This run uses the ASAP7 PDK with modified .lib files. The gates' delay, capacitance and power values were changed, so the results differ from those of the original ASAP7. The other PDK files (.lef, .gds, wire RC) are unchanged.

[src/rtl/msxbus_host_seq.sv]
// MSX link host sequencer: turns one request into a framed LCS/LCLK beat sequence
// (command, address, data, ack poll, optional fetch) and returns a single response.
module msxbus_host_seq #(
  parameter int unsigned HALF      = 2,
  parameter int unsigned TMO_BEATS = 255,
  parameter int unsigned CS_GAP    = 4
) (
  input  logic        PCLK,
  input  logic        RESET,
  input  logic        REQ_VALID,
  output logic        REQ_READY,
  input  logic [3:0]  REQ_CMD,
  input  logic        REQ_SLOT,
  input  logic        REQ_M1,
  input  logic [15:0] REQ_ADDR,
  input  logic [7:0]  REQ_WDATA,
  output logic        RSP_VALID,
  output logic [7:0]  RSP_DATA,
  output logic [1:0]  RSP_ERR,
  output logic        BUSY,
  output logic        LCS,
  output logic        LCLK,
  output logic [7:0]  LDOUT,
  output logic        LOE,
  input  logic [7:0]  LDIN
);

  localparam int unsigned PH_W  = $clog2(2 * HALF);
  localparam int unsigned GAP_W = $clog2(CS_GAP + 2);

  localparam logic [PH_W-1:0]  PH_FALL  = PH_W'(HALF - 1);
  localparam logic [PH_W-1:0]  PH_LAST  = PH_W'(2 * HALF - 1);
  localparam logic [GAP_W-1:0] GAP_LAST = GAP_W'(CS_GAP - 1);
  localparam logic [7:0]       TMO      = 8'(TMO_BEATS);

  localparam logic [1:0] ERR_OK  = 2'b00;
  localparam logic [1:0] ERR_TMO = 2'b01;
  localparam logic [1:0] ERR_CMD = 2'b10;

  typedef enum logic [2:0] {
    S_IDLE,
    S_CS_SETUP,
    S_SEND,
    S_POLL,
    S_FETCH,
    S_FINISH,
    S_CS_HOLD
  } state_t;

  typedef struct packed {
    logic [3:0]  cmd;
    logic        slot;
    logic        m1;
    logic [15:0] addr;
    logic [7:0]  wdata;
  } req_t;

  state_t            state;
  req_t              req_q;
  logic [PH_W-1:0]   ph;
  logic [1:0]        beat;
  logic [7:0]        pcnt;
  logic [GAP_W-1:0]  gcnt;
  logic              ready_q;

  logic              short_cmd;
  logic [1:0]        send_last;
  logic [1:0]        last_drv;
  logic [7:0]        cmd_byte;
  logic [7:0]        next_byte;
  logic [7:0]        pcnt_nxt;
  logic              beat_end;
  logic              beat_fall;

  function automatic logic cmd_known(input logic [3:0] c);
    logic ok;
    case (c)
      4'd1, 4'd2, 4'd3, 4'd4, 4'd5, 4'd8: ok = 1'b1;
      default:                            ok = 1'b0;
    endcase
    return ok;
  endfunction

  assign REQ_READY = ready_q && !RESET;

  // Per-transaction decode of the latched request and beat position.
  always_comb begin
    short_cmd = (req_q.cmd == 4'd5) || (req_q.cmd == 4'd8);
    send_last = short_cmd ? 2'd1 : 2'd3;
    last_drv  = short_cmd ? 2'd0 : 2'd3;
    cmd_byte  = {~req_q.m1, 2'b00, req_q.slot, req_q.cmd};
    pcnt_nxt  = pcnt + 8'd1;
    beat_end  = (ph == PH_LAST);
    beat_fall = (ph == PH_FALL);
    case (beat)
      2'd0:    next_byte = req_q.addr[7:0];
      2'd1:    next_byte = req_q.addr[15:8];
      default: next_byte = req_q.wdata;
    endcase
  end

  always_ff @(posedge PCLK) begin
    if (RESET) begin
      state     <= S_IDLE;
      req_q     <= '0;
      ph        <= '0;
      beat      <= '0;
      pcnt      <= '0;
      gcnt      <= '0;
      ready_q   <= 1'b1;
      RSP_VALID <= 1'b0;
      RSP_DATA  <= 8'h00;
      RSP_ERR   <= ERR_OK;
      BUSY      <= 1'b0;
      LCS       <= 1'b1;
      LCLK      <= 1'b1;
      LDOUT     <= 8'h00;
      LOE       <= 1'b0;
    end else begin
      RSP_VALID <= 1'b0;
      case (state)
        S_IDLE: begin
          if (REQ_VALID && ready_q) begin
            if (cmd_known(REQ_CMD)) begin
              req_q   <= '{cmd: REQ_CMD, slot: REQ_SLOT, m1: REQ_M1,
                           addr: REQ_ADDR, wdata: REQ_WDATA};
              state   <= S_CS_SETUP;
              LCS     <= 1'b0;
              BUSY    <= 1'b1;
              ready_q <= 1'b0;
            end else begin
              // Unknown command: answered immediately, link untouched.
              RSP_VALID <= 1'b1;
              RSP_DATA  <= 8'hFF;
              RSP_ERR   <= ERR_CMD;
            end
          end
        end

        S_CS_SETUP: begin
          state <= S_SEND;
          ph    <= '0;
          beat  <= '0;
          LCLK  <= 1'b1;
          LOE   <= 1'b1;
          LDOUT <= cmd_byte;
        end

        S_SEND: begin
          if (beat_end) begin
            if (beat == send_last) begin
              if (short_cmd) begin
                state     <= S_FINISH;
                LCS       <= 1'b1;
                LCLK      <= 1'b1;
                LOE       <= 1'b0;
                RSP_VALID <= 1'b1;
                RSP_DATA  <= (req_q.cmd == 4'd8) ? LDIN : 8'h00;
                RSP_ERR   <= ERR_OK;
              end else begin
                state <= S_POLL;
                ph    <= '0;
                pcnt  <= '0;
                LCLK  <= 1'b1;
              end
            end else begin
              beat <= beat + 2'd1;
              ph   <= '0;
              LCLK <= 1'b1;
              if (!short_cmd) begin
                LOE   <= 1'b1;
                LDOUT <= next_byte;
              end
            end
          end else begin
            ph <= ph + PH_W'(1);
            if (beat_fall) begin
              LCLK <= 1'b0;
              // Release the bus as the slave samples the final driven byte.
              if (beat == last_drv) LOE <= 1'b0;
            end
          end
        end

        S_POLL: begin
          if (beat_end) begin
            if (LDIN == 8'hFF) begin
              if (req_q.cmd[0]) begin
                state <= S_FETCH;
                ph    <= '0;
                LCLK  <= 1'b1;
              end else begin
                state     <= S_FINISH;
                LCS       <= 1'b1;
                LCLK      <= 1'b1;
                RSP_VALID <= 1'b1;
                RSP_DATA  <= 8'hFF;
                RSP_ERR   <= ERR_OK;
              end
            end else if (pcnt_nxt == TMO) begin
              state     <= S_FINISH;
              pcnt      <= pcnt_nxt;
              LCS       <= 1'b1;
              LCLK      <= 1'b1;
              RSP_VALID <= 1'b1;
              RSP_DATA  <= 8'hFF;
              RSP_ERR   <= ERR_TMO;
            end else begin
              pcnt <= pcnt_nxt;
              ph   <= '0;
              LCLK <= 1'b1;
            end
          end else begin
            ph <= ph + PH_W'(1);
            if (beat_fall) LCLK <= 1'b0;
          end
        end

        S_FETCH: begin
          if (beat_end) begin
            state     <= S_FINISH;
            LCS       <= 1'b1;
            LCLK      <= 1'b1;
            RSP_VALID <= 1'b1;
            RSP_DATA  <= LDIN;
            RSP_ERR   <= ERR_OK;
          end else begin
            ph <= ph + PH_W'(1);
            if (beat_fall) LCLK <= 1'b0;
          end
        end

        S_FINISH: begin
          gcnt <= '0;
          if (CS_GAP == 0) begin
            state   <= S_IDLE;
            BUSY    <= 1'b0;
            ready_q <= 1'b1;
          end else begin
            state <= S_CS_HOLD;
          end
        end

        S_CS_HOLD: begin
          if (gcnt == GAP_LAST) begin
            state   <= S_IDLE;
            BUSY    <= 1'b0;
            ready_q <= 1'b1;
          end else begin
            gcnt <= gcnt + GAP_W'(1);
          end
        end

        default: begin
          state   <= S_IDLE;
          LCS     <= 1'b1;
          LCLK    <= 1'b1;
          LOE     <= 1'b0;
          BUSY    <= 1'b0;
          ready_q <= 1'b1;
        end
      endcase
    end
  end

endmodule
[config.mk]
export PLATFORM = asap7
export DESIGN_NAME = msxbus_host_seq
export DESIGN_NICKNAME = d
export VERILOG_FILES = /design/src/rtl/msxbus_host_seq.sv
export SDC_FILE = /design/constraint.sdc
export NUM_CORES = 1
export LEC_CHECK = 0
export ABC_AREA = 1
export BUFFER_PORTS_ARGS = -buffer_cell BUFx2_ASAP7_75t_R
export CAP_MARGIN = 20
export CORE_MARGIN = 0.5
export CORE_UTILIZATION = 53
export CORNER = TC
export CTS_CLUSTER_DIAMETER = 20
export DETAILED_ROUTE_END_ITERATION = 16
export PLACE_DENSITY = 0.79
export SLEW_MARGIN = 5
export SYNTH_ARGS = -nofsm -noshare
export SYNTH_HDL_FRONTEND = slang
export SYNTH_SLANG_ARGS = --single-unit
export TC_NLDM_LIB_FILES = /design/modified/asap7sc7p5t_AO_RVT_TT_nldm_211120.lib /design/modified/asap7sc7p5t_INVBUF_RVT_TT_nldm_220122.lib /design/modified/asap7sc7p5t_OA_RVT_TT_nldm_211120.lib /design/modified/asap7sc7p5t_SIMPLE_RVT_TT_nldm_211120.lib /design/modified/asap7sc7p5t_SEQ_RVT_TT_nldm_220123.lib
[constraint.sdc]
# times in ps, capacitances in fF
create_clock -name PCLK -period 450 [get_ports PCLK]
set_input_delay 45 -clock PCLK [delete_from_list [all_inputs] [get_ports PCLK]]
set_output_delay 45 -clock PCLK [all_outputs]
set_load 2 [all_outputs]
[asap7_excerpts/config.mk]
# From asap7/config.mk (excerpt)
# A value set with ?= is a default, which the design's own settings replace.
export DONT_USE_CELLS          = *x1p*_ASAP7* *xp*_ASAP7*
export DONT_USE_CELLS          += SDF* ICG*
export IO_PLACER_H             ?= M4
export IO_PLACER_V             ?= M5
export PLACE_DENSITY ?= 0.60
export MIN_ROUTING_LAYER       ?= M2
export MIN_CLK_ROUTING_LAYER   ?= M4
export MAX_ROUTING_LAYER       ?= M7
[asap7_excerpts/tech.lef]
# From asap7/lef/asap7_tech_1x_201209.lef (excerpt)
LAYER M2
  TYPE ROUTING ;
  DIRECTION HORIZONTAL ;
  WIDTH 0.018 ;
  PITCH 0.045 0.036 ;
END M2
LAYER M3
  TYPE ROUTING ;
  DIRECTION VERTICAL ;
  PITCH 0.036 ;
  WIDTH 0.018 ;
END M3
LAYER M4
  TYPE ROUTING ;
  DIRECTION HORIZONTAL ;
  PITCH 0.048 ;
  WIDTH 0.024 ;
END M4
LAYER M5
  TYPE ROUTING ;
  DIRECTION VERTICAL ;
  PITCH 0.048 ;
  WIDTH 0.024 ;
END M5
LAYER M6
  TYPE ROUTING ;
  DIRECTION HORIZONTAL ;
  PITCH 0.064 ;
  WIDTH 0.032 ;
END M6
LAYER M7
  TYPE ROUTING ;
  DIRECTION VERTICAL ;
  PITCH 0.064 ;
  WIDTH 0.032 ;
  TYPE ROUTING ;
  DIRECTION VERTICAL ;
END M7
# From asap7/lef/asap7sc7p5t_28_R_1x_220121a.lef (excerpt)
SITE asap7sc7p5t
  CLASS CORE ;
  SIZE 0.054 BY 0.270 ;
END asap7sc7p5t
[asap7_excerpts/setRC.tcl]
# From asap7/setRC.tcl (excerpt)
# kohm/um and fF/um, for estimates until the routed wires are extracted.
set_layer_rc -layer M2 -resistance 4.62311E-02 -capacitance 1.84542E-01
set_layer_rc -layer M3 -resistance 3.63251E-02 -capacitance 1.53955E-01
set_layer_rc -layer M4 -resistance 2.03083E-02 -capacitance 1.89434E-01
set_layer_rc -layer M5 -resistance 1.93005E-02 -capacitance 1.71593E-01
set_layer_rc -layer M6 -resistance 1.18619E-02 -capacitance 1.76146E-01
set_layer_rc -layer M7 -resistance 1.25311E-02 -capacitance 1.47030E-01
set_wire_rc -signal -resistance 3.23151E-02 -capacitance 1.73323E-01
set_wire_rc -clock -resistance 5.13971E-02 -capacitance 1.44549E-01
[asap7_excerpts/modified/cells.lib]
/* modified .lib: these are not the original PDK's values */
/* An excerpt, not the whole library; the values are the modified ones that the flow read. Cells:
   for some kinds of gate, the type with the most instances after synthesis (run 1). It also covers
   part of the worst setup path after layout (run 1). Some of that path's arcs have their delay
   table, with only the index points near the path's slews and loads. Further tables are examples,
   with their first few index points only. Units and nominal conditions, the same in each file, are
   given once. Other cells, attributes and tables are omitted. */
/* /design/modified/asap7sc7p5t_AO_RVT_TT_nldm_211120.lib (modified) */
library (asap7sc7p5t_AO_RVT_TT_nldm_211120) {
  delay_model : table_lookup;
  capacitive_load_unit (1,ff);
  leakage_power_unit : "1pW";
  time_unit : "1ps";
  voltage_unit : "1V";
  nom_voltage : 0.7;
  lu_table_template (delay_template_7x7_x1) {
    variable_1 : input_net_transition;
    variable_2 : total_output_net_capacitance;
  }
  power_lut_template (power_template_7x7_x1) {
    variable_1 : input_transition_time;
    variable_2 : total_output_net_capacitance;
  }
  cell (AO21x2_ASAP7_75t_R) {
    area : 0.10206;
    pin (Y) {
      direction : output;
      function : "(A1 * A2) + (B)";
      timing () {
        related_pin : "A1";
        timing_sense : positive_unate;
        timing_type : combinational;
        cell_rise (delay_template_7x7_x1) {
          index_1 ("10, 20, 40");
          index_2 ("2.88, 5.76, 11.52");
          values ( \
            "30.351, 38.0403, 52.2666", \
            "33.0245, 40.7055, 54.9091", \
            "37.764, 45.5138, 59.7591" \
          );
        }
      }
    }
    pin (A1) {
      direction : input;
      capacitance : 0.561902;
    }
    pin (A2) {
      direction : input;
      capacitance : 0.577518;
    }
    pin (B) {
      direction : input;
      capacitance : 0.57817;
    }
  }
  cell (AOI21x1_ASAP7_75t_R) {
    area : 0.11664;
    leakage_power () {
      value : 186.63;
    }
    pin (Y) {
      direction : output;
      function : "(!A1 * !B) + (!A2 * !B)";
      internal_power () {
        related_pin : "B";
        when : "(!A1 * !A2)";
        rise_power (power_template_7x7_x1) {
          index_1 ("5, 10");
          index_2 ("0.36, 0.72");
          values ( \
            "0.228291, 0.231844", \
            "0.223121, 0.227539" \
          );
        }
      }
    }
    pin (A1) {
      direction : input;
      capacitance : 1.12365;
    }
    pin (A2) {
      direction : input;
      capacitance : 0.972922;
    }
    pin (B) {
      direction : input;
      capacitance : 1.14571;
    }
  }
}
/* /design/modified/asap7sc7p5t_INVBUF_RVT_TT_nldm_220122.lib (modified) */
library (asap7sc7p5t_INVBUF_RVT_TT_nldm_211120) {
  lu_table_template (delay_template_7x7_x1) {
    variable_1 : input_net_transition;
    variable_2 : total_output_net_capacitance;
  }
  power_lut_template (power_template_7x7_x1) {
    variable_1 : input_transition_time;
    variable_2 : total_output_net_capacitance;
  }
  cell (BUFx2_ASAP7_75t_R) {
    area : 0.0729;
    leakage_power () {
      value : 106.412;
    }
    pin (Y) {
      direction : output;
      function : "A";
    }
    pin (A) {
      direction : input;
      capacitance : 0.475508;
    }
  }
  cell (BUFx3_ASAP7_75t_R) {
    area : 0.08748;
    pin (Y) {
      direction : output;
      function : "A";
      timing () {
        related_pin : "A";
        timing_sense : positive_unate;
        timing_type : combinational;
        cell_fall (delay_template_7x7_x1) {
          index_1 ("20, 40, 80");
          index_2 ("5.76, 11.52");
          values ( \
            "28.812, 35.5104", \
            "35.4504, 42.3488", \
            "44.6949, 51.8292" \
          );
        }
      }
    }
    pin (A) {
      direction : input;
      capacitance : 0.560335;
    }
  }
  cell (INVx1_ASAP7_75t_R) {
    area : 0.04374;
    leakage_power () {
      value : 57.8094;
    }
    pin (Y) {
      direction : output;
      function : "!A";
      timing () {
        related_pin : "A";
        timing_sense : negative_unate;
        timing_type : combinational;
        cell_rise (delay_template_7x7_x1) {
          index_1 ("20, 40, 80");
          index_2 ("0.72, 1.44, 2.88, 5.76");
          values ( \
            "12.7525, 16.7955, 23.2811, 35.7033", \
            "17.2589, 22.7685, 31.0597, 43.9581", \
            "23.1922, 30.9356, 42.6148, 59.7516" \
          );
        }
      }
      internal_power () {
        related_pin : "A";
        rise_power (power_template_7x7_x1) {
          index_1 ("5, 10");
          index_2 ("0.72, 1.44, 2.88");
          values ( \
            "0.102124, 0.104796, 0.106601", \
            "0.0976391, 0.10016, 0.100932" \
          );
        }
      }
    }
    pin (A) {
      direction : input;
      capacitance : 0.489743;
    }
  }
}
/* /design/modified/asap7sc7p5t_OA_RVT_TT_nldm_211120.lib (modified) */
library (asap7sc7p5t_OA_RVT_TT_nldm_211120) {
  lu_table_template (delay_template_7x7_x1) {
    variable_1 : input_net_transition;
    variable_2 : total_output_net_capacitance;
  }
  cell (OA21x2_ASAP7_75t_R) {
    area : 0.10206;
    leakage_power () {
      value : 193.826;
    }
    pin (Y) {
      direction : output;
      function : "(A1 * B) + (A2 * B)";
      timing () {
        related_pin : "A1";
        timing_sense : positive_unate;
        timing_type : combinational;
        cell_rise (delay_template_7x7_x1) {
          index_1 ("5, 10, 20");
          index_2 ("1.44, 2.88, 5.76");
          values ( \
            "35.3386, 41.5173, 52.2414", \
            "37.8867, 44.0612, 54.772", \
            "43.4327, 49.5135, 60.2431" \
          );
        }
      }
    }
    pin (A1) {
      direction : input;
      capacitance : 0.4382;
    }
    pin (A2) {
      direction : input;
      capacitance : 0.462064;
    }
    pin (B) {
      direction : input;
      capacitance : 0.452397;
    }
  }
}
/* /design/modified/asap7sc7p5t_SIMPLE_RVT_TT_nldm_211120.lib (modified) */
library (asap7sc7p5t_SIMPLE_RVT_TT_nldm_211120) {
  lu_table_template (delay_template_7x7_x1) {
    variable_1 : input_net_transition;
    variable_2 : total_output_net_capacitance;
  }
  cell (AND3x1_ASAP7_75t_R) {
    area : 0.08748;
    leakage_power () {
      value : 91.6916;
    }
    pin (Y) {
      direction : output;
      function : "(A * B * C)";
      timing () {
        related_pin : "A";
        timing_sense : positive_unate;
        timing_type : combinational;
        cell_rise (delay_template_7x7_x1) {
          index_1 ("5, 10");
          index_2 ("0.72, 1.44");
          values ( \
            "35.2642, 41.3538", \
            "37.3504, 43.5162" \
          );
        }
      }
    }
    pin (A) {
      direction : input;
      capacitance : 0.536677;
    }
    pin (B) {
      direction : input;
      capacitance : 0.503244;
    }
    pin (C) {
      direction : input;
      capacitance : 0.502584;
    }
  }
  cell (NAND2x1_ASAP7_75t_R) {
    area : 0.08748;
    leakage_power () {
      value : 104.921;
    }
    pin (Y) {
      direction : output;
      function : "(!A) + (!B)";
      timing () {
        related_pin : "A";
        timing_sense : negative_unate;
        timing_type : combinational;
        cell_rise (delay_template_7x7_x1) {
          index_1 ("20, 40, 80");
          index_2 ("1.44, 2.88");
          values ( \
            "33.383, 43.7668", \
            "45.0701, 57.2185", \
            "62.0285, 78.2347" \
          );
        }
      }
    }
    pin (A) {
      direction : input;
      capacitance : 0.980281;
    }
    pin (B) {
      direction : input;
      capacitance : 0.980428;
    }
  }
  cell (NOR2x1_ASAP7_75t_R) {
    area : 0.08748;
    leakage_power () {
      value : 108.323;
    }
    pin (Y) {
      direction : output;
      function : "(!A * !B)";
      timing () {
        related_pin : "B";
        timing_sense : negative_unate;
        timing_type : combinational;
        cell_fall (delay_template_7x7_x1) {
          index_1 ("20, 40");
          index_2 ("0.72, 1.44, 2.88, 5.76");
          values ( \
            "18.2241, 23.1412, 30.9925, 45.7064", \
            "23.8341, 30.5361, 40.8787, 56.7743" \
          );
        }
      }
    }
    pin (A) {
      direction : input;
      capacitance : 0.771047;
    }
    pin (B) {
      direction : input;
      capacitance : 0.783229;
    }
  }
  cell (OR3x1_ASAP7_75t_R) {
    area : 0.08748;
    leakage_power () {
      value : 145.216;
    }
    pin (Y) {
      direction : output;
      function : "(A) + (B) + (C)";
      timing () {
        related_pin : "A";
        timing_sense : positive_unate;
        timing_type : combinational;
        cell_rise (delay_template_7x7_x1) {
          index_1 ("5, 10, 20");
          index_2 ("0.72, 1.44, 2.88");
          values ( \
            "15.6995, 19.3107, 26.1732", \
            "17.6769, 21.2812, 28.1546", \
            "21.0694, 24.6824, 31.5633" \
          );
        }
      }
    }
    pin (A) {
      direction : input;
      capacitance : 0.556018;
    }
    pin (B) {
      direction : input;
      capacitance : 0.519878;
    }
    pin (C) {
      direction : input;
      capacitance : 0.520147;
    }
  }
  cell (XNOR2x2_ASAP7_75t_R) {
    area : 0.16038;
    leakage_power () {
      value : 257.825;
    }
    pin (Y) {
      direction : output;
      function : "(A * B) + (!A * !B)";
      timing () {
        related_pin : "A";
        timing_sense : positive_unate;
        timing_type : combinational;
        when : "B";
        cell_rise (delay_template_7x7_x1) {
          index_1 ("5, 10");
          index_2 ("1.44, 2.88, 5.76");
          values ( \
            "23.4613, 27.4207, 34.2203", \
            "24.6983, 28.6572, 35.4582" \
          );
        }
      }
    }
    pin (A) {
      direction : input;
      capacitance : 0.962928;
    }
    pin (B) {
      direction : input;
      capacitance : 0.930945;
    }
  }
}
/* /design/modified/asap7sc7p5t_SEQ_RVT_TT_nldm_220123.lib (modified) */
library (asap7sc7p5t_SEQ_RVT_TT_nldm_220123) {
  lu_table_template (delay_template_7x7) {
    variable_1 : input_net_transition;
    variable_2 : total_output_net_capacitance;
  }
  power_lut_template (passive_power_template_7x1) {
    variable_1 : input_transition_time;
  }
  cell (DFFHQNx1_ASAP7_75t_R) {
    area : 0.2916;
    leakage_power () {
      value : 261.9;
    }
    pin (QN) {
      direction : output;
      function : "IQN";
      timing () {
        related_pin : "CLK";
        timing_sense : non_unate;
        timing_type : rising_edge;
        cell_fall (delay_template_7x7) {
          index_1 ("10, 20, 40");
          index_2 ("0.72, 1.44, 2.88");
          values ( \
            "63.6327, 70.6948, 81.9222", \
            "68.049, 75.1132, 86.3383", \
            "75.6598, 82.713, 93.9358" \
          );
        }
      }
    }
    pin (CLK) {
      direction : input;
      capacitance : 0.517462;
      internal_power () {
        when : "(!D * !QN)";
        fall_power (passive_power_template_7x1) {
          index_1 ("5, 10");
          values ( \
            "0.464808, 0.462028" \
          );
        }
      }
    }
    pin (D) {
      direction : input;
      capacitance : 0.609116;
    }
    ff (IQN,IQNN) {
      clocked_on : "CLK";
      next_state : "!D";
    }
  }
}
# results with the modified .lib
======== Yosys cells after proc, flatten, opt, wreduce, memory -nomap -nowiden ========
Cells that the tools add are included.
storage, ports and cells
  bits in registers ....................... 72
  input bits .............................. 41
  output and inout bits ................... 24
  logic and storage cells ................. 207
operators by class
  reduce and logical (&&, ||, !) cells .... 29
  add/sub/neg operators ................... 4
  mux-type cells .......................... 104
  equal/unequal tests ..................... 46
  bitwise logic cells ..................... 5
operators with widths
  cell                 number
  $mux 8               19
  $pmux 8 s2           3
  $mux 2               22
  $mux 1               37
  $mux 3               11
  $pmux 8 s4           1
  $ne 2x2->1 const B   14
  $pmux 3 s7           1
  $ne 4x4->1 const B   5
  $reduce_and 10->1    2
  $eq 8x8->1 const B   2
  $pmux 2 s4           2
  $eq 4x3->1 const B   3
  $ne 3x3->1 const B   4
  $reduce_and 5->1     2
  $reduce_or 5->1      2
  $eq 3x2->1 const B   3
  $eq 3x3->1 const B   3
  $pmux 1 s3           3
  $reduce_or 3->1      3
  $add 8x1->8 const B  1
  $eq 4x2->1 const B   2
  $eq 4x4->1 const B   2
  $reduce_and 4->1     2
  other kinds (26)     39

======== Logic depth before layout (Yosys ltp) ========
Gate-level depths: netlist (run 1).
  depth in word-level cells ............... 9
  depth in mapped cells ................... 11
  depth with buffers taken out ............ 11

======== Worst setup path after synthesis (run 1) ========
OpenSTA, ideal clock, no wires.
  path kind ............................... flip-flop to flip-flop
  start ................................... register state[1]
  end ..................................... register LOE
  data required time ...................... 422.9 ps
  cell stages (with the launch flop) ...... 11
  clock period less this slack ............ 449.7 ps
  buffers on the path ..................... 1
  setup time .............................. 27.1 ps
  setup slack ............................. 0.3 ps
  arrival time ............................ 422.7 ps
  path through ............................ DFFHQNx1 -> INVx5 -> NAND2x2 -> NOR2x2 -> INVx4 -> BUFx6f -> NOR2x1 -> AO21x2 -> NOR2x2 -> NOR2x1 -> NOR2x2
between the ends
  longest elaborated chain between the ends .. 4
  elaborated cells on any way between the ends .. 15
  those cells by class .................... 10 x eq/ne; 1 x mux; 1 x bitwise; 3 x reduce/logical
RTL lines
  what                                RTL line  text
  from (decl)                         58        state_t state;
  from (signal assigned)              104       state <= S_IDLE;
  from (signal assigned)              127       state <= S_CS_SETUP;
  from (signal assigned)              141       state <= S_SEND;
  $eq 3x3->1 (tied with other cells)  121       case (state)
  $reduce_or 5->1 (no source line)    n/a
  $not 1->1 (no source line)          n/a
  $reduce_and 5->1 (no source line)   n/a
  to (signal assigned)                118       LOE <= 1'b0;
  to (signal assigned)                145       LOE <= 1'b1;
  to (signal assigned)                156       LOE <= 1'b0;
  to (decl)                           24        output logic LOE,
Several ways; a longest one is shown, not always the timed one.
A chain may end at the register's enable or synchronous reset.

======== Worst setup path after layout (run 1) ========
  start ................................... register req_q, in the netlist cmd_byte[0]
  end ..................................... register LDOUT[1]
between the ends
  longest elaborated chain between the ends .. 6
  elaborated cells on any way between the ends .. 8
  those cells by class .................... 5 x eq/ne; 1 x mux; 2 x reduce/logical
RTL lines
  what                                             RTL line  text
  from (decl)                                      59        req_t req_q;
  from (signal assigned)                           125       req_q <= '{cmd: REQ_CMD, slot: REQ_SLOT, m1: REQ_M1,
  $eq 4x3->1 / $eq 4x4->1 (equally long branches)  88        short_cmd = (req_q.cmd == 4'd5) || (req_q.cmd == 4'd8);
  $logic_or 1x1->1 *                               88
  $mux 2                                           89        send_last = short_cmd ? 2'd1 : 2'd3;
  $eq 2x2->1                                       151       if (beat == send_last) begin
  $ne 2x2->1 (no source line)                      n/a
  $reduce_and 4->1 (no source line) *              n/a
  to (signal assigned)                             146       LDOUT <= cmd_byte;
  to (signal assigned)                             172       LDOUT <= next_byte;
  to (decl)                                        23        output logic [7:0] LDOUT,
Every way passes the cells marked *; elsewhere a longest branch is shown, timed or not.

======== Use of the excerpt's cells after synthesis (run 1) ========
instances and area
  cell type                      number  total area (um^2)
  INVx1                          94      4.112
  AOI21x1                        88      10.264
  DFFHQNx1                       72      20.995
  NOR2x1                         47      4.112
  OA21x2                         37      3.776
  OR3x1                          24      2.100
  BUFx2                          21      1.531
  NAND2x1                        11      0.962
  AND3x1                         9       0.787
  XNOR2x2                        2       0.321
  AO21x2                         1       0.102
  types not in the excerpt (21)  117     13.005
  all cells                      523     62.067

======== Slew, load and delay along the final worst setup path (run 1) ========
Loads are pin plus wire capacitance. Wire resistance can move a delay away from a plain table lookup.
launch
  path kind ............................... flip-flop to flip-flop
  launch clock arrival .................... 65.3 ps
arc by arc
  cell type  pins     edges       wire delay to the input (ps)  input transition (ps)  load (fF)  arc delay (ps)
  DFFHQNx1   CLK->QN  rise->fall  0.0                           27.1                   2.68       87.4
  INVx1      A->Y     fall->rise  0.3                           45.9                   0.84       19.1
  NOR2x1     B->Y     rise->fall  0.1                           21.1                   2.30       28.2
  NAND2x1    A->Y     fall->rise  0.2                           45.3                   2.03       52.5
  AO21x1     A1->Y    rise->rise  0.2                           56.7                   1.69       35.7
  AOI21x1    A1->Y    rise->fall  0.1                           24.5                   2.55       23.5
  INVx1      A->Y     fall->rise  0.2                           30.7                   2.90       27.5
  AO21x2     A1->Y    rise->rise  0.2                           35.4                   5.75       44.1
  NOR2x2     B->Y     rise->fall  0.4                           37.7                   3.48       31.9
  BUFx3      A->Y     fall->fall  0.2                           41.7                   5.77       35.4
  AOI211x1   A1->Y    fall->rise  1.1                           19.9                   0.93       21.7
end of the path
  arrival time ............................ 475.1 ps
  data required time ...................... 492.4 ps
  setup slack ............................. 17.3 ps

# results with the modified .lib
==> metrics.csv, run 1 <==
metric,value,unit
status,"complete, no violations",
Yosys cell types,32,
Worst path most repeated cell,INVx1,
critical path class,flip-flop to flip-flop,
maximum vdd drop,5220,uV
final worst slack,17.3,ps
Clock transition at path regs,27,ps
Root Driver,BUFx4,
Synth top area share,0.338,
CP startpoint kind,flip-flop,
post-synthesis simple-gate area fraction,0.199,
cells after synthesis,523,
RD Place Congestion,0.543,
Core Rows,39,
most frequent cells in the layout,"INVx1, AOI21x1, DFFHQNx1",
share of cells above drive strength 1,0.303,
power density cells,9120,nW/um^2
CTS Hold Bufs,0,
Lkg Pwr,75.1,nW
Worst-Margin Slew,141,ps
Most Crowded Layer GR,M2,
DRT Wirelength,1080,um
GRT Util Overall,0.100,
largest family of logic cells by synthesized area,compound AO/OA/AOI/OAI gates,
crit path cell chain,"INVx1, NOR2x1, NAND2x1, AO21x1, AOI21x1, INVx1, AO21x2, NOR2x2, BUFx3, AOI211x1",
first-pass iteration count of the detailed router,4,
Setup TNS Final,0,ps
final critical-path share of the clock period,0.962,
Setup WS pre-CTS,-35.4,ps
flop and latch count out of synthesis,72,
CORE AREA,113,sq um
first-pass GRT wire length,1820,um
htree depth,3,
vias in the first global route,4266,
M3 Track Usage GR,0.203,
Die ar.,140,sq um
worst hold slack,9.40,ps
Chip Width,11.8,um
"commonest non-fill, non-tap cell in the layout",INVx1,
crit-path max FO,6,
Synth-to-Final Area Change,16.3,%
Yosys top cell by area,DFFHQNx1,
Sink Count,72,
max-cap viol count,0,
HP Class,input port to flip-flop,
Rel. slew slack,0.561,
Syn Area/Cell,0.119,sq um
Starting Density,0.549,
M4 GRT Util,0.0248,
# port buffers,64,
grt M2 use,0.235,
Worst Skew,4.89,ps
nets,644,
Die Y,11.8,um
io pins,65,
"Slew Viols, Final",0,
final total power,0.000658,W
initial drt markers,122,
adder-cell share of the synthesized area,0,
fillcell total,588,
multi-input logic area,34.5,sq um
worst path arrival time,475,ps
CTS max path bufs,2,
"Seq/Total Area, Yosys",0.338,
CP max-delay cell,DFFHQNx1,
Syn Std Cell Area,62.1,sq um
Final Core Density,0.638,
Worst path max stage delay,87,ps
CTS Buf Count,9,
top post-synthesis cells by area,"DFFHQNx1, AOI21x1, INVx1, NOR2x1, OA21x2",
FF+latch area,21.0,sq um
gr ovfl total,0,
post-synthesis xor/xnor area fraction,0.0103,
CP endpoint kind,flip-flop,
largest net degree at the start of global routing,64,
vias per cell,6.58,
final-report setup violation count,0,
Syn Nets,564,
antenna-violating nets left,0,
DRC Markers,0,
Avg WL per Cell,1.57,um
Final Hold Fails,0,
Compound-Gate Fraction of Synth Area,0.345,
CP required,492,ps
fin crit period,433,ps
Ant. Diodes,0,
via count,4517,
YS warnings,1,
Worst-Skew Late Latency,66,ps
Post-DP HPWL,831,um
FMAX,2310,MHz
CTS tree,done,
==> routing by layer <==
metal	share of wire	wire length [um]	up-vias
M3	0.51	547	206
M1	-	-	1887
M2	0.40	427	2374
M6	0	0	0
M5	0.027	29	0
M7	0	0	-
M4	0.069	75	50
==> registers in the layout (all words and copies together), names as in the netlist <==
name       count
ph             2
RSP_DATA       8
LCLK           1
ready_q        1
req_q         25
RSP_VALID      1
state          3
beat           2
LOE            1
LCS            1
cmd_byte       5
BUSY           1
gcnt           3
RSP_ERR        2
pcnt           8
LDOUT          8
==> synth_stat cells, drive strengths merged <==
library cell	count
INV	103
AOI21	88
DFFHQN	72
NOR2	53
AO21	40
OA21	37
BUF	24
OR3	24
NAND2	14
OR4	14
AND3	10
AOI211	8
OAI21	7
AND2	6
AOI22	5
AO32	4
NOR3	3
OA22	3
OR2	3
XNOR2	2
XOR2	2
NAND3	1
==> power by group <==
part | leakage [nW] | internal (W) | switching [W]
sequential | 18.3 | 0.000207 | 0.0000219
clock | 2.08 | 0.0000477 | 0.0000765
combinational | 54.7 | 0.000119 | 0.000185
==> final timing paths <==
path                            endpoint  slack (ps)                     start  cells after the start
setup / recovery   LDOUT[1]$_SDFFE_PP0P_          17  cmd_byte[0]$_SDFFE_PP0P_                     10
hold / removal    req_q[13]$_SDFFE_PP0P_           9               REQ_ADDR[5]                      2
setup reg to reg   LDOUT[1]$_SDFFE_PP0P_          17  cmd_byte[0]$_SDFFE_PP0P_                     10
hold reg to reg   req_q[23]$_SDFFE_PP0P_          71    req_q[23]$_SDFFE_PP0P_                      1
==> per-stage QoR <==
step                      cell area [sq um]  cells
final                                  72.2    686
after global routing                   72.2    686
after CTS                              71.5    680
after detailed placement               68.5    656
after global placement                 68.5    656
after floorplan                        62.1    523
==> final cells by class <==
cell class | count | area share
tap | 78 | 0.0315
clock buffer | 10 | 0.0172
inverter | 103 | 0.0662
multi-input combinational | 324 | 0.478
timing repair buffer | 93 | 0.102
sequential | 72 | 0.291
clock inverter | 6 | 0.0141
==> cell families (layout without fill, tap and decap cells) <==
| family | count (synthesis) | after routing |
|---|---|---|
| flops | 72 | 72 |
| xor+xnor | 4 | 4 |
| simple gates | 128 | 128 |
| compound gates | 192 | 192 |
| buf+inv | 127 | 212 |
==> critical path: cells and delay by family, from the launching register on <==
family	cells	cell delay (ps)
buf+inv	3	82
flops	1	87
compound gates	4	125
simple gates	3	113
==> repair_timing <==
action                                  CTS  global route
endpoints found under the setup margin   28            17
setup buffers                             8             6
pin swaps                                 4             1
resized for setup                         0             3
(Power assumes the default switching activity.)
==> run 2: changes to the inputs <==
- ABC_AREA: 1 -> default
- CORE_MARGIN: 0.5 -> 1
- CORE_UTILIZATION: 53 -> 52
- PLACE_DENSITY: 0.79 -> 0.78
- TNS_END_PERCENT: default -> 100
# results with the modified .lib
==> run 2 against run 1 <==
The run now ends with negative setup slack unresolved. Power grew 15%. Clock power grew 7%. Setup slack lost 22 ps. Highest routed layer unchanged.
==> metrics.csv, run 2 <==
metric,value,unit,change
antenna-violating nets left,0,,unchanged
worst path arrival time,503,ps,+28 ps
fillcell total,614,,+4.4%
maximum vdd drop,4680,uV,-10%
share of cells above drive strength 1,0.415,,+0.112
Ant. Diodes,0,,unchanged
M4 WL post-DR,111,um,+48%
vias in the first global route,4158,,-2.5%
commonest cells in the synthesized netlist,"DFFHQNx1, BUFx2, NAND2x1",,
Clock transition at path regs,45,ps,+18 ps
Worst-Skew Late Latency,69,ps,+3 ps
critical path class,flip-flop to flip-flop,,
YS warnings,1,,unchanged
DRT Wirelength,1140,um,+5.6%
top_reg_cell synth,DFFHQNx1,,
"commonest non-fill, non-tap cell in the layout",BUFx2,,
most frequent cells in the layout,"BUFx2, DFFHQNx1, NAND2x1",,
Yosys cell types,30,,-6.3%
Worst Skew,8.60,ps,+3.71 ps
RD Place Congestion,0.627,,+16%
via count,4391,,-2.8%
htree depth,3,,unchanged
adder-cell share of the synthesized area,0,,unchanged
max-cap viol count,0,,unchanged
Lkg Pwr,68.5,nW,-8.8%
Worst-Margin Slew,120,ps,-20.3 ps
"Seq/Total Area, Yosys",0.358,,+0.0194
final-report setup violation count,9,,+9
vias per cell,6.99,,+6.2%
initial drt markers,103,,-16%
top post-synthesis cells by area,"DFFHQNx1, OA211x2, NAND2x1, BUFx2, AO21x1",,
gr ovfl total,0,,unchanged
Avg WL per Cell,1.82,um,+15%
first-pass GRT wire length,1850,um,+1.6%
CTS Buf Count,9,,unchanged
Root Driver,BUFx2,,
Synth top area share,0.358,,+0.0194
Finished Layout Cells,628,,-8.5%
async set-or-reset flop fraction in the synthesized netlist,0,,unchanged
CP endpoint kind,flip-flop,,
Placed Instances,605,,-7.8%
fin crit period,455,ps,+22.1 ps
status,finished with violations,,
"Slew Viols, Final",0,,unchanged
CTS tree,done,,
post-synthesis xor/xnor area fraction,0.00546,,-0.00487
M2 Routed Length,475,um,+11%
largest net degree at the start of global routing,35,,-45%
Rel. slew slack,0.624,,+0.0634
FMAX,2200,MHz,-4.9%
M3 Wirelength,521,um,-4.8%
Sink Count,72,,unchanged
Starting Density,0.527,,-0.0218
CORE AREA,111,sq um,-1.5%
largest register by flop count,req_q,,
largest family of logic cells by synthesized area,compound AO/OA/AOI/OAI gates,,
first-pass iteration count of the detailed router,5,,+1
final critical-path share of the clock period,1.01,,+0.0491
most common cell in the netlist,DFFHQNx1,,
RSZ-0062 raised after global routing,true,,
CP startpoint kind,flip-flop,,
Final Core Density,0.606,,-0.0325
Die ar.,159,sq um,+14%
HP Class,input port to flip-flop,,
final worst slack,-4.79,ps,-22.1 ps
Final Hold Fails,0,,unchanged
Chip Width,12.6,um,+6.8%
Synth-to-Final Area Change,15.0,%,
Die Y,12.6,um,+6.8%
top routing layer in use,M5,,
post-synthesis simple-gate area fraction,0.250,,+0.0511
# port buffers,64,,unchanged
io pins,65,,unchanged
max FFs per register,25,,unchanged
CTS max path bufs,2,,unchanged
Syn Area/Cell,0.120,sq um,+0.94%
crit-path max FO,11,,+5
Yosys top cell by area,DFFHQNx1,,
flop and latch count out of synthesis,72,,unchanged
failing checks,negative setup slack,,
Post-DP HPWL,845,um,+1.6%
DRC Markers,0,,unchanged
Compound-Gate Fraction of Synth Area,0.262,,-0.0830
GRT Util Overall,0.0879,,-0.0121
Syn Nets,531,,-5.9%
nets,586,,-9.0%
Syn Std Cell Area,58.7,sq um,-5.4%
power density cells,11200,nW/um^2,+23%
CP required,499,ps,+6 ps
Core Rows,39,,unchanged
cells after synthesis,490,,-6.3%
-- run 2: stage by stage --
step | setup TNS, ps | setup slack [ps] | power [W] | cell area (sq um) | hold WS [ps]
5_1_grt | -138 | -17.0 | 0.000787 | 67.5 | 6.81
3_3_place_gp | 0 | 0.118 | 0.000615 | 64.3 | 87.9
6_report | -22.8 | -4.79 | 0.000757 | 67.5 | 14.5
3_5_place_dp | -7.83 | -4.92 | 0.000619 | 64.3 | 88.0
2_1_floorplan | -322 | -35.3 | 0.000586 | 58.7 | 63.4
4_1_cts | -0.953 | -0.953 | 0.000754 | 67.2 | 12.2
-- run 2: what timing repair did --
item,in CTS,in global routing
cloned,1,0
pin swaps,6,6
hold buffers,1,0
endpoints found under the hold margin,1,0
resized for setup,0,1
setup endpoints to repair,8,14
setup buffers,4,1
-- run 2: worst max-delay path: stages, from the launching register on --
cell and delay (ps):
DFFHQNx1 79, OR4x1 54, OA21x2 46, OR5x1 56, AND3x1 37, OR5x1 58, BUFx6f 29, NAND2x1 26
OA211x2 49
-- run 2: power breakdown --
part / switching [W] / total, W / internal [W] / leakage, nW
logic: 0.000186 / 0.000367 / 0.000181 / 48.0
clock network: 0.0000766 / 0.000133 / 0.0000569 / 2.26
registers: 0.0000309 / 0.000257 / 0.000226 / 18.2
-- run 2: routing by layer --
layer  vias up  global-route usage
M1        1778                   -
M4          36              0.0338
M6           0                   0
M2        2321               0.208
M7           -                   0
M3         256               0.162
M5           0              0.0273
-- run 2: cells by family (layout without fill, tap and decap cells) --
| family | count (synthesis) | after routing |
|---|---|---|
| AOI/OAI and AO/OA | 135 | 135 |
| buffers and inverters | 119 | 179 |
| xor gates and xnor gates | 2 | 2 |
| DFF | 72 | 72 |
| and+or+nand+nor | 162 | 162 |
-- run 2: path summary, 6_finish.rpt --
check	startpoint	end	slack [ps]	cells after the start
max	pcnt[3]$_SDFFE_PP0P_	RSP_DATA[0]$_SDFFE_PP0P_	-5	8
min	REQ_WDATA[6]	req_q[6]$_SDFFE_PP0P_	15	2
max reg2reg	pcnt[3]$_SDFFE_PP0P_	RSP_DATA[0]$_SDFFE_PP0P_	-5	8
min reg2reg	LDOUT[5]$_SDFFE_PP0P_	LDOUT[5]$_SDFFE_PP0P_	87	2
-- run 2: layout make-up --
type / count / area (sq um) / area share
multi-input combinational: 299 / 30.5 / 0.452
sequential: 72 / 21.0 / 0.311
timing repair buffer: 111 / 8.98 / 0.133
inverter: 52 / 2.27 / 0.0337
tap: 78 / 2.27 / 0.0337
clock buffer: 12 / 1.62 / 0.0240
clock inverter: 4 / 0.831 / 0.0123
==> run 3: changes to the inputs <==
- CAP_MARGIN: 20 -> default
- SETUP_SLACK_MARGIN: default -> 10.0
# results with the modified .lib
==> run 3 against run 2 <==
The flow still finishes with violations (negative setup slack). Die area stayed put. Critical path depth stayed put. Core utilization is 0.16 points higher. Flip-flop and latch count stayed put. Maximum frequency is 1.2% lower. Clock power is 15% lower. Register-to-register slack worse by 5 ps. Final area is 0.26% higher. First-iteration DRC count is 25% higher. Critical endpoint is now RSP_DATA[6]$_SDFFE_PP0P_. Final cell count is 1.1% higher. Power is 1.4% lower.
==> metrics.csv, run 3 (synthesis gave the netlist of run 2 again) <==
metric,value,unit,change
first-pass iteration count of the detailed router,3,,-2
antenna-violating nets left,0,,unchanged
final critical-path share of the clock period,1.02,,+0.0119
worst hold slack,6.77,ps,-7.75 ps
CTS max path bufs,2,,unchanged
RD Place Congestion,0.650,,+3.6%
Synth-to-Final Area Change,15.3,%,
Post-DP Area,64.5,sq um,+0.36%
Final Hold Fails,0,,unchanged
"commonest non-fill, non-tap cell in the layout",BUFx2,,
most frequent cells in the layout,"BUFx2, DFFHQNx1, OA211x2",,
max FFs per register,25,,unchanged
Worst Skew,5.72,ps,-2.88 ps
fin crit period,460,ps,+5.34 ps
CORE AREA,111,sq um,unchanged
first-pass GRT wire length,1890,um,+2.2%
Worst-Margin Slew,121,ps,+0.688 ps
Rel. slew slack,0.622,,-0.00215
largest register by flop count,req_q,,
Worst path most repeated cell,OR5x1,,
Clock transition at path regs,38,ps,-7 ps
HP Class,input port to flip-flop,,
gr ovfl total,0,,unchanged
"Slew Viols, Final",0,,unchanged
failing checks,negative setup slack,,
FMAX,2170,MHz,-1.2%
DRT Wirelength,1170,um,+2.4%
Core Rows,39,,unchanged
CTS Hold Bufs,0,,-1
GRT Util Overall,0.0894,,+0.00156
CP endpoint kind,flip-flop,,
Placed Instances,607,,+0.33%
post-route cell area,67.7,sq um,+0.26%
Worst-Skew Late Latency,67,ps,-2 ps
NetSw,0.000290,W,-1.4%
switch share,0.388,,about the same
CP max-delay cell,DFFHQNx1,,
Post-DP HPWL,861,um,+2.0%
Lkg Pwr,69.8,nW,+1.8%
Clk pwr share,0.151,,-0.025
io pins,65,,unchanged
crit path cell chain,"OR4x1, OA21x2, OR5x1, AND3x1, OR5x1, BUFx3, NAND2x1, OA211x2",,
nets,594,,+1.4%
combinational cell fraction of total power,0.502,,+0.017
Setup WS pre-CTS,-6.21,ps,-1.29 ps
vias per cell,7.03,,+0.47%
crit-path max FO,5,,-6
vias in the first global route,4120,,-0.91%
Avg WL per Cell,1.84,um,+1.2%
Worst path max stage delay,81,ps,about the same
Sink Count,72,,unchanged
worst path arrival time,507,ps,+4 ps
RSZ-0062 raised after global routing,true,,
final total power,0.000746,W,-1.4%
CTS Buf Count,9,,unchanged
CTS tree,done,,
share of cells above drive strength 1,0.431,,+0.0163
htree depth,3,,unchanged
Top Family by Delay on Critical Path,simple AND/OR/NAND/NOR gates,,
maximum vdd drop,4970,uV,+6.3%
# port buffers,64,,unchanged
power density cells,11000,nW/um^2,-1.6%
Internal Pwr Total,0.000457,W,-1.3%
Die ar.,159,sq um,unchanged
status,finished with violations,,
final-report setup violation count,8,,-1
Ant. Diodes,0,,unchanged
Die Y,12.6,um,unchanged
DRC Markers,0,,unchanged
Starting Density,0.527,,unchanged
Finished Layout Cells,635,,+1.1%
sequential power share,0.347,,+0.008
Root Driver,BUFx2,,
final worst slack,-10.1,ps,-5.34 ps
CP Buf/Inv Count,1,,unchanged
initial drt markers,129,,+25%
Chip Width,12.6,um,unchanged
critical path class,flip-flop to flip-flop,,
CP required,497,ps,about the same
via count,4461,,+1.6%
max-cap viol count,0,,unchanged
CP startpoint kind,flip-flop,,
largest net degree at the start of global routing,27,,-23%
-- run 3: changes by cell type in the layout (fill, tap and decap cells not counted), sizes merged --
| cell | previous run | this run |
|---|---|---|
| BUF | 123 | 132 |
| CKINVDC | 2 | 0 |
-- run 3: power by group through the flow --
stage / Sequential (W) / Combinational (W) / Clock, W
2_1_floorplan: 0.000263 / 0.000322 / 0
3_3_place_gp: 0.000266 / 0.000352 / 0
3_5_place_dp: 0.000266 / 0.000356 / 0
4_1_cts: 0.000259 / 0.000368 / 0.000113
5_1_grt: 0.000262 / 0.000395 / 0.000120
6_report: 0.000259 / 0.000375 / 0.000113
-- run 3: cell type report --
class	instances	area [sq um]
timing repair buffer	119	9.80
multi-input combinational	299	30.7
fill	595	43.8
clock buffer	13	1.41
inverter	52	2.30
tap	78	2.27
sequential	72	21.0
clock inverter	2	0.160
-- run 3: what timing repair did --
item                       4_1_cts  5_1_grt
setup buffers                    5        6
gates cloned                     2        0
setup endpoints to repair       13       32
resized for setup                2        9
pin swaps                        3        8
-- run 3: per-layer routing --
metal | global-route usage | routed length, um
M6 | 0 | 0
M2 | 0.218 | 473
M5 | 0.0385 | 43
M4 | 0.0294 | 133
M3 | 0.156 | 516
M7 | 0 | 0
-- run 3: per-stage QoR --
step	setup TNS, ps	utilization
final	-74.2	0.607
after global routing	-184	0.607
after CTS	-12.6	0.599
after detailed placement	-16.1	0.579
after global placement	0	0.579
after floorplan	-322	-
-- run 3: worst min-delay path, stage by stage --
cell and delay, ps:
BUFx2 17, INVx1 15, AOI221x1 19
-- run 3: worst paths after layout --
| kind | slack (ps) | depth (start not counted) | to | from |
|---|---|---|---|---|
| setup / recovery | -10 | 8 | RSP_DATA[6]$_SDFFE_PP0P_ | pcnt[0]$_SDFFE_PP0P_ |
| hold reg to reg | 86 | 2 | LDOUT[5]$_SDFFE_PP0P_ | LDOUT[5]$_SDFFE_PP0P_ |
| setup reg to reg | -10 | 8 | RSP_DATA[6]$_SDFFE_PP0P_ | pcnt[0]$_SDFFE_PP0P_ |
| hold / removal | 7 | 3 | cmd_byte[3]$_SDFFE_PP0P_ | REQ_CMD[3] |
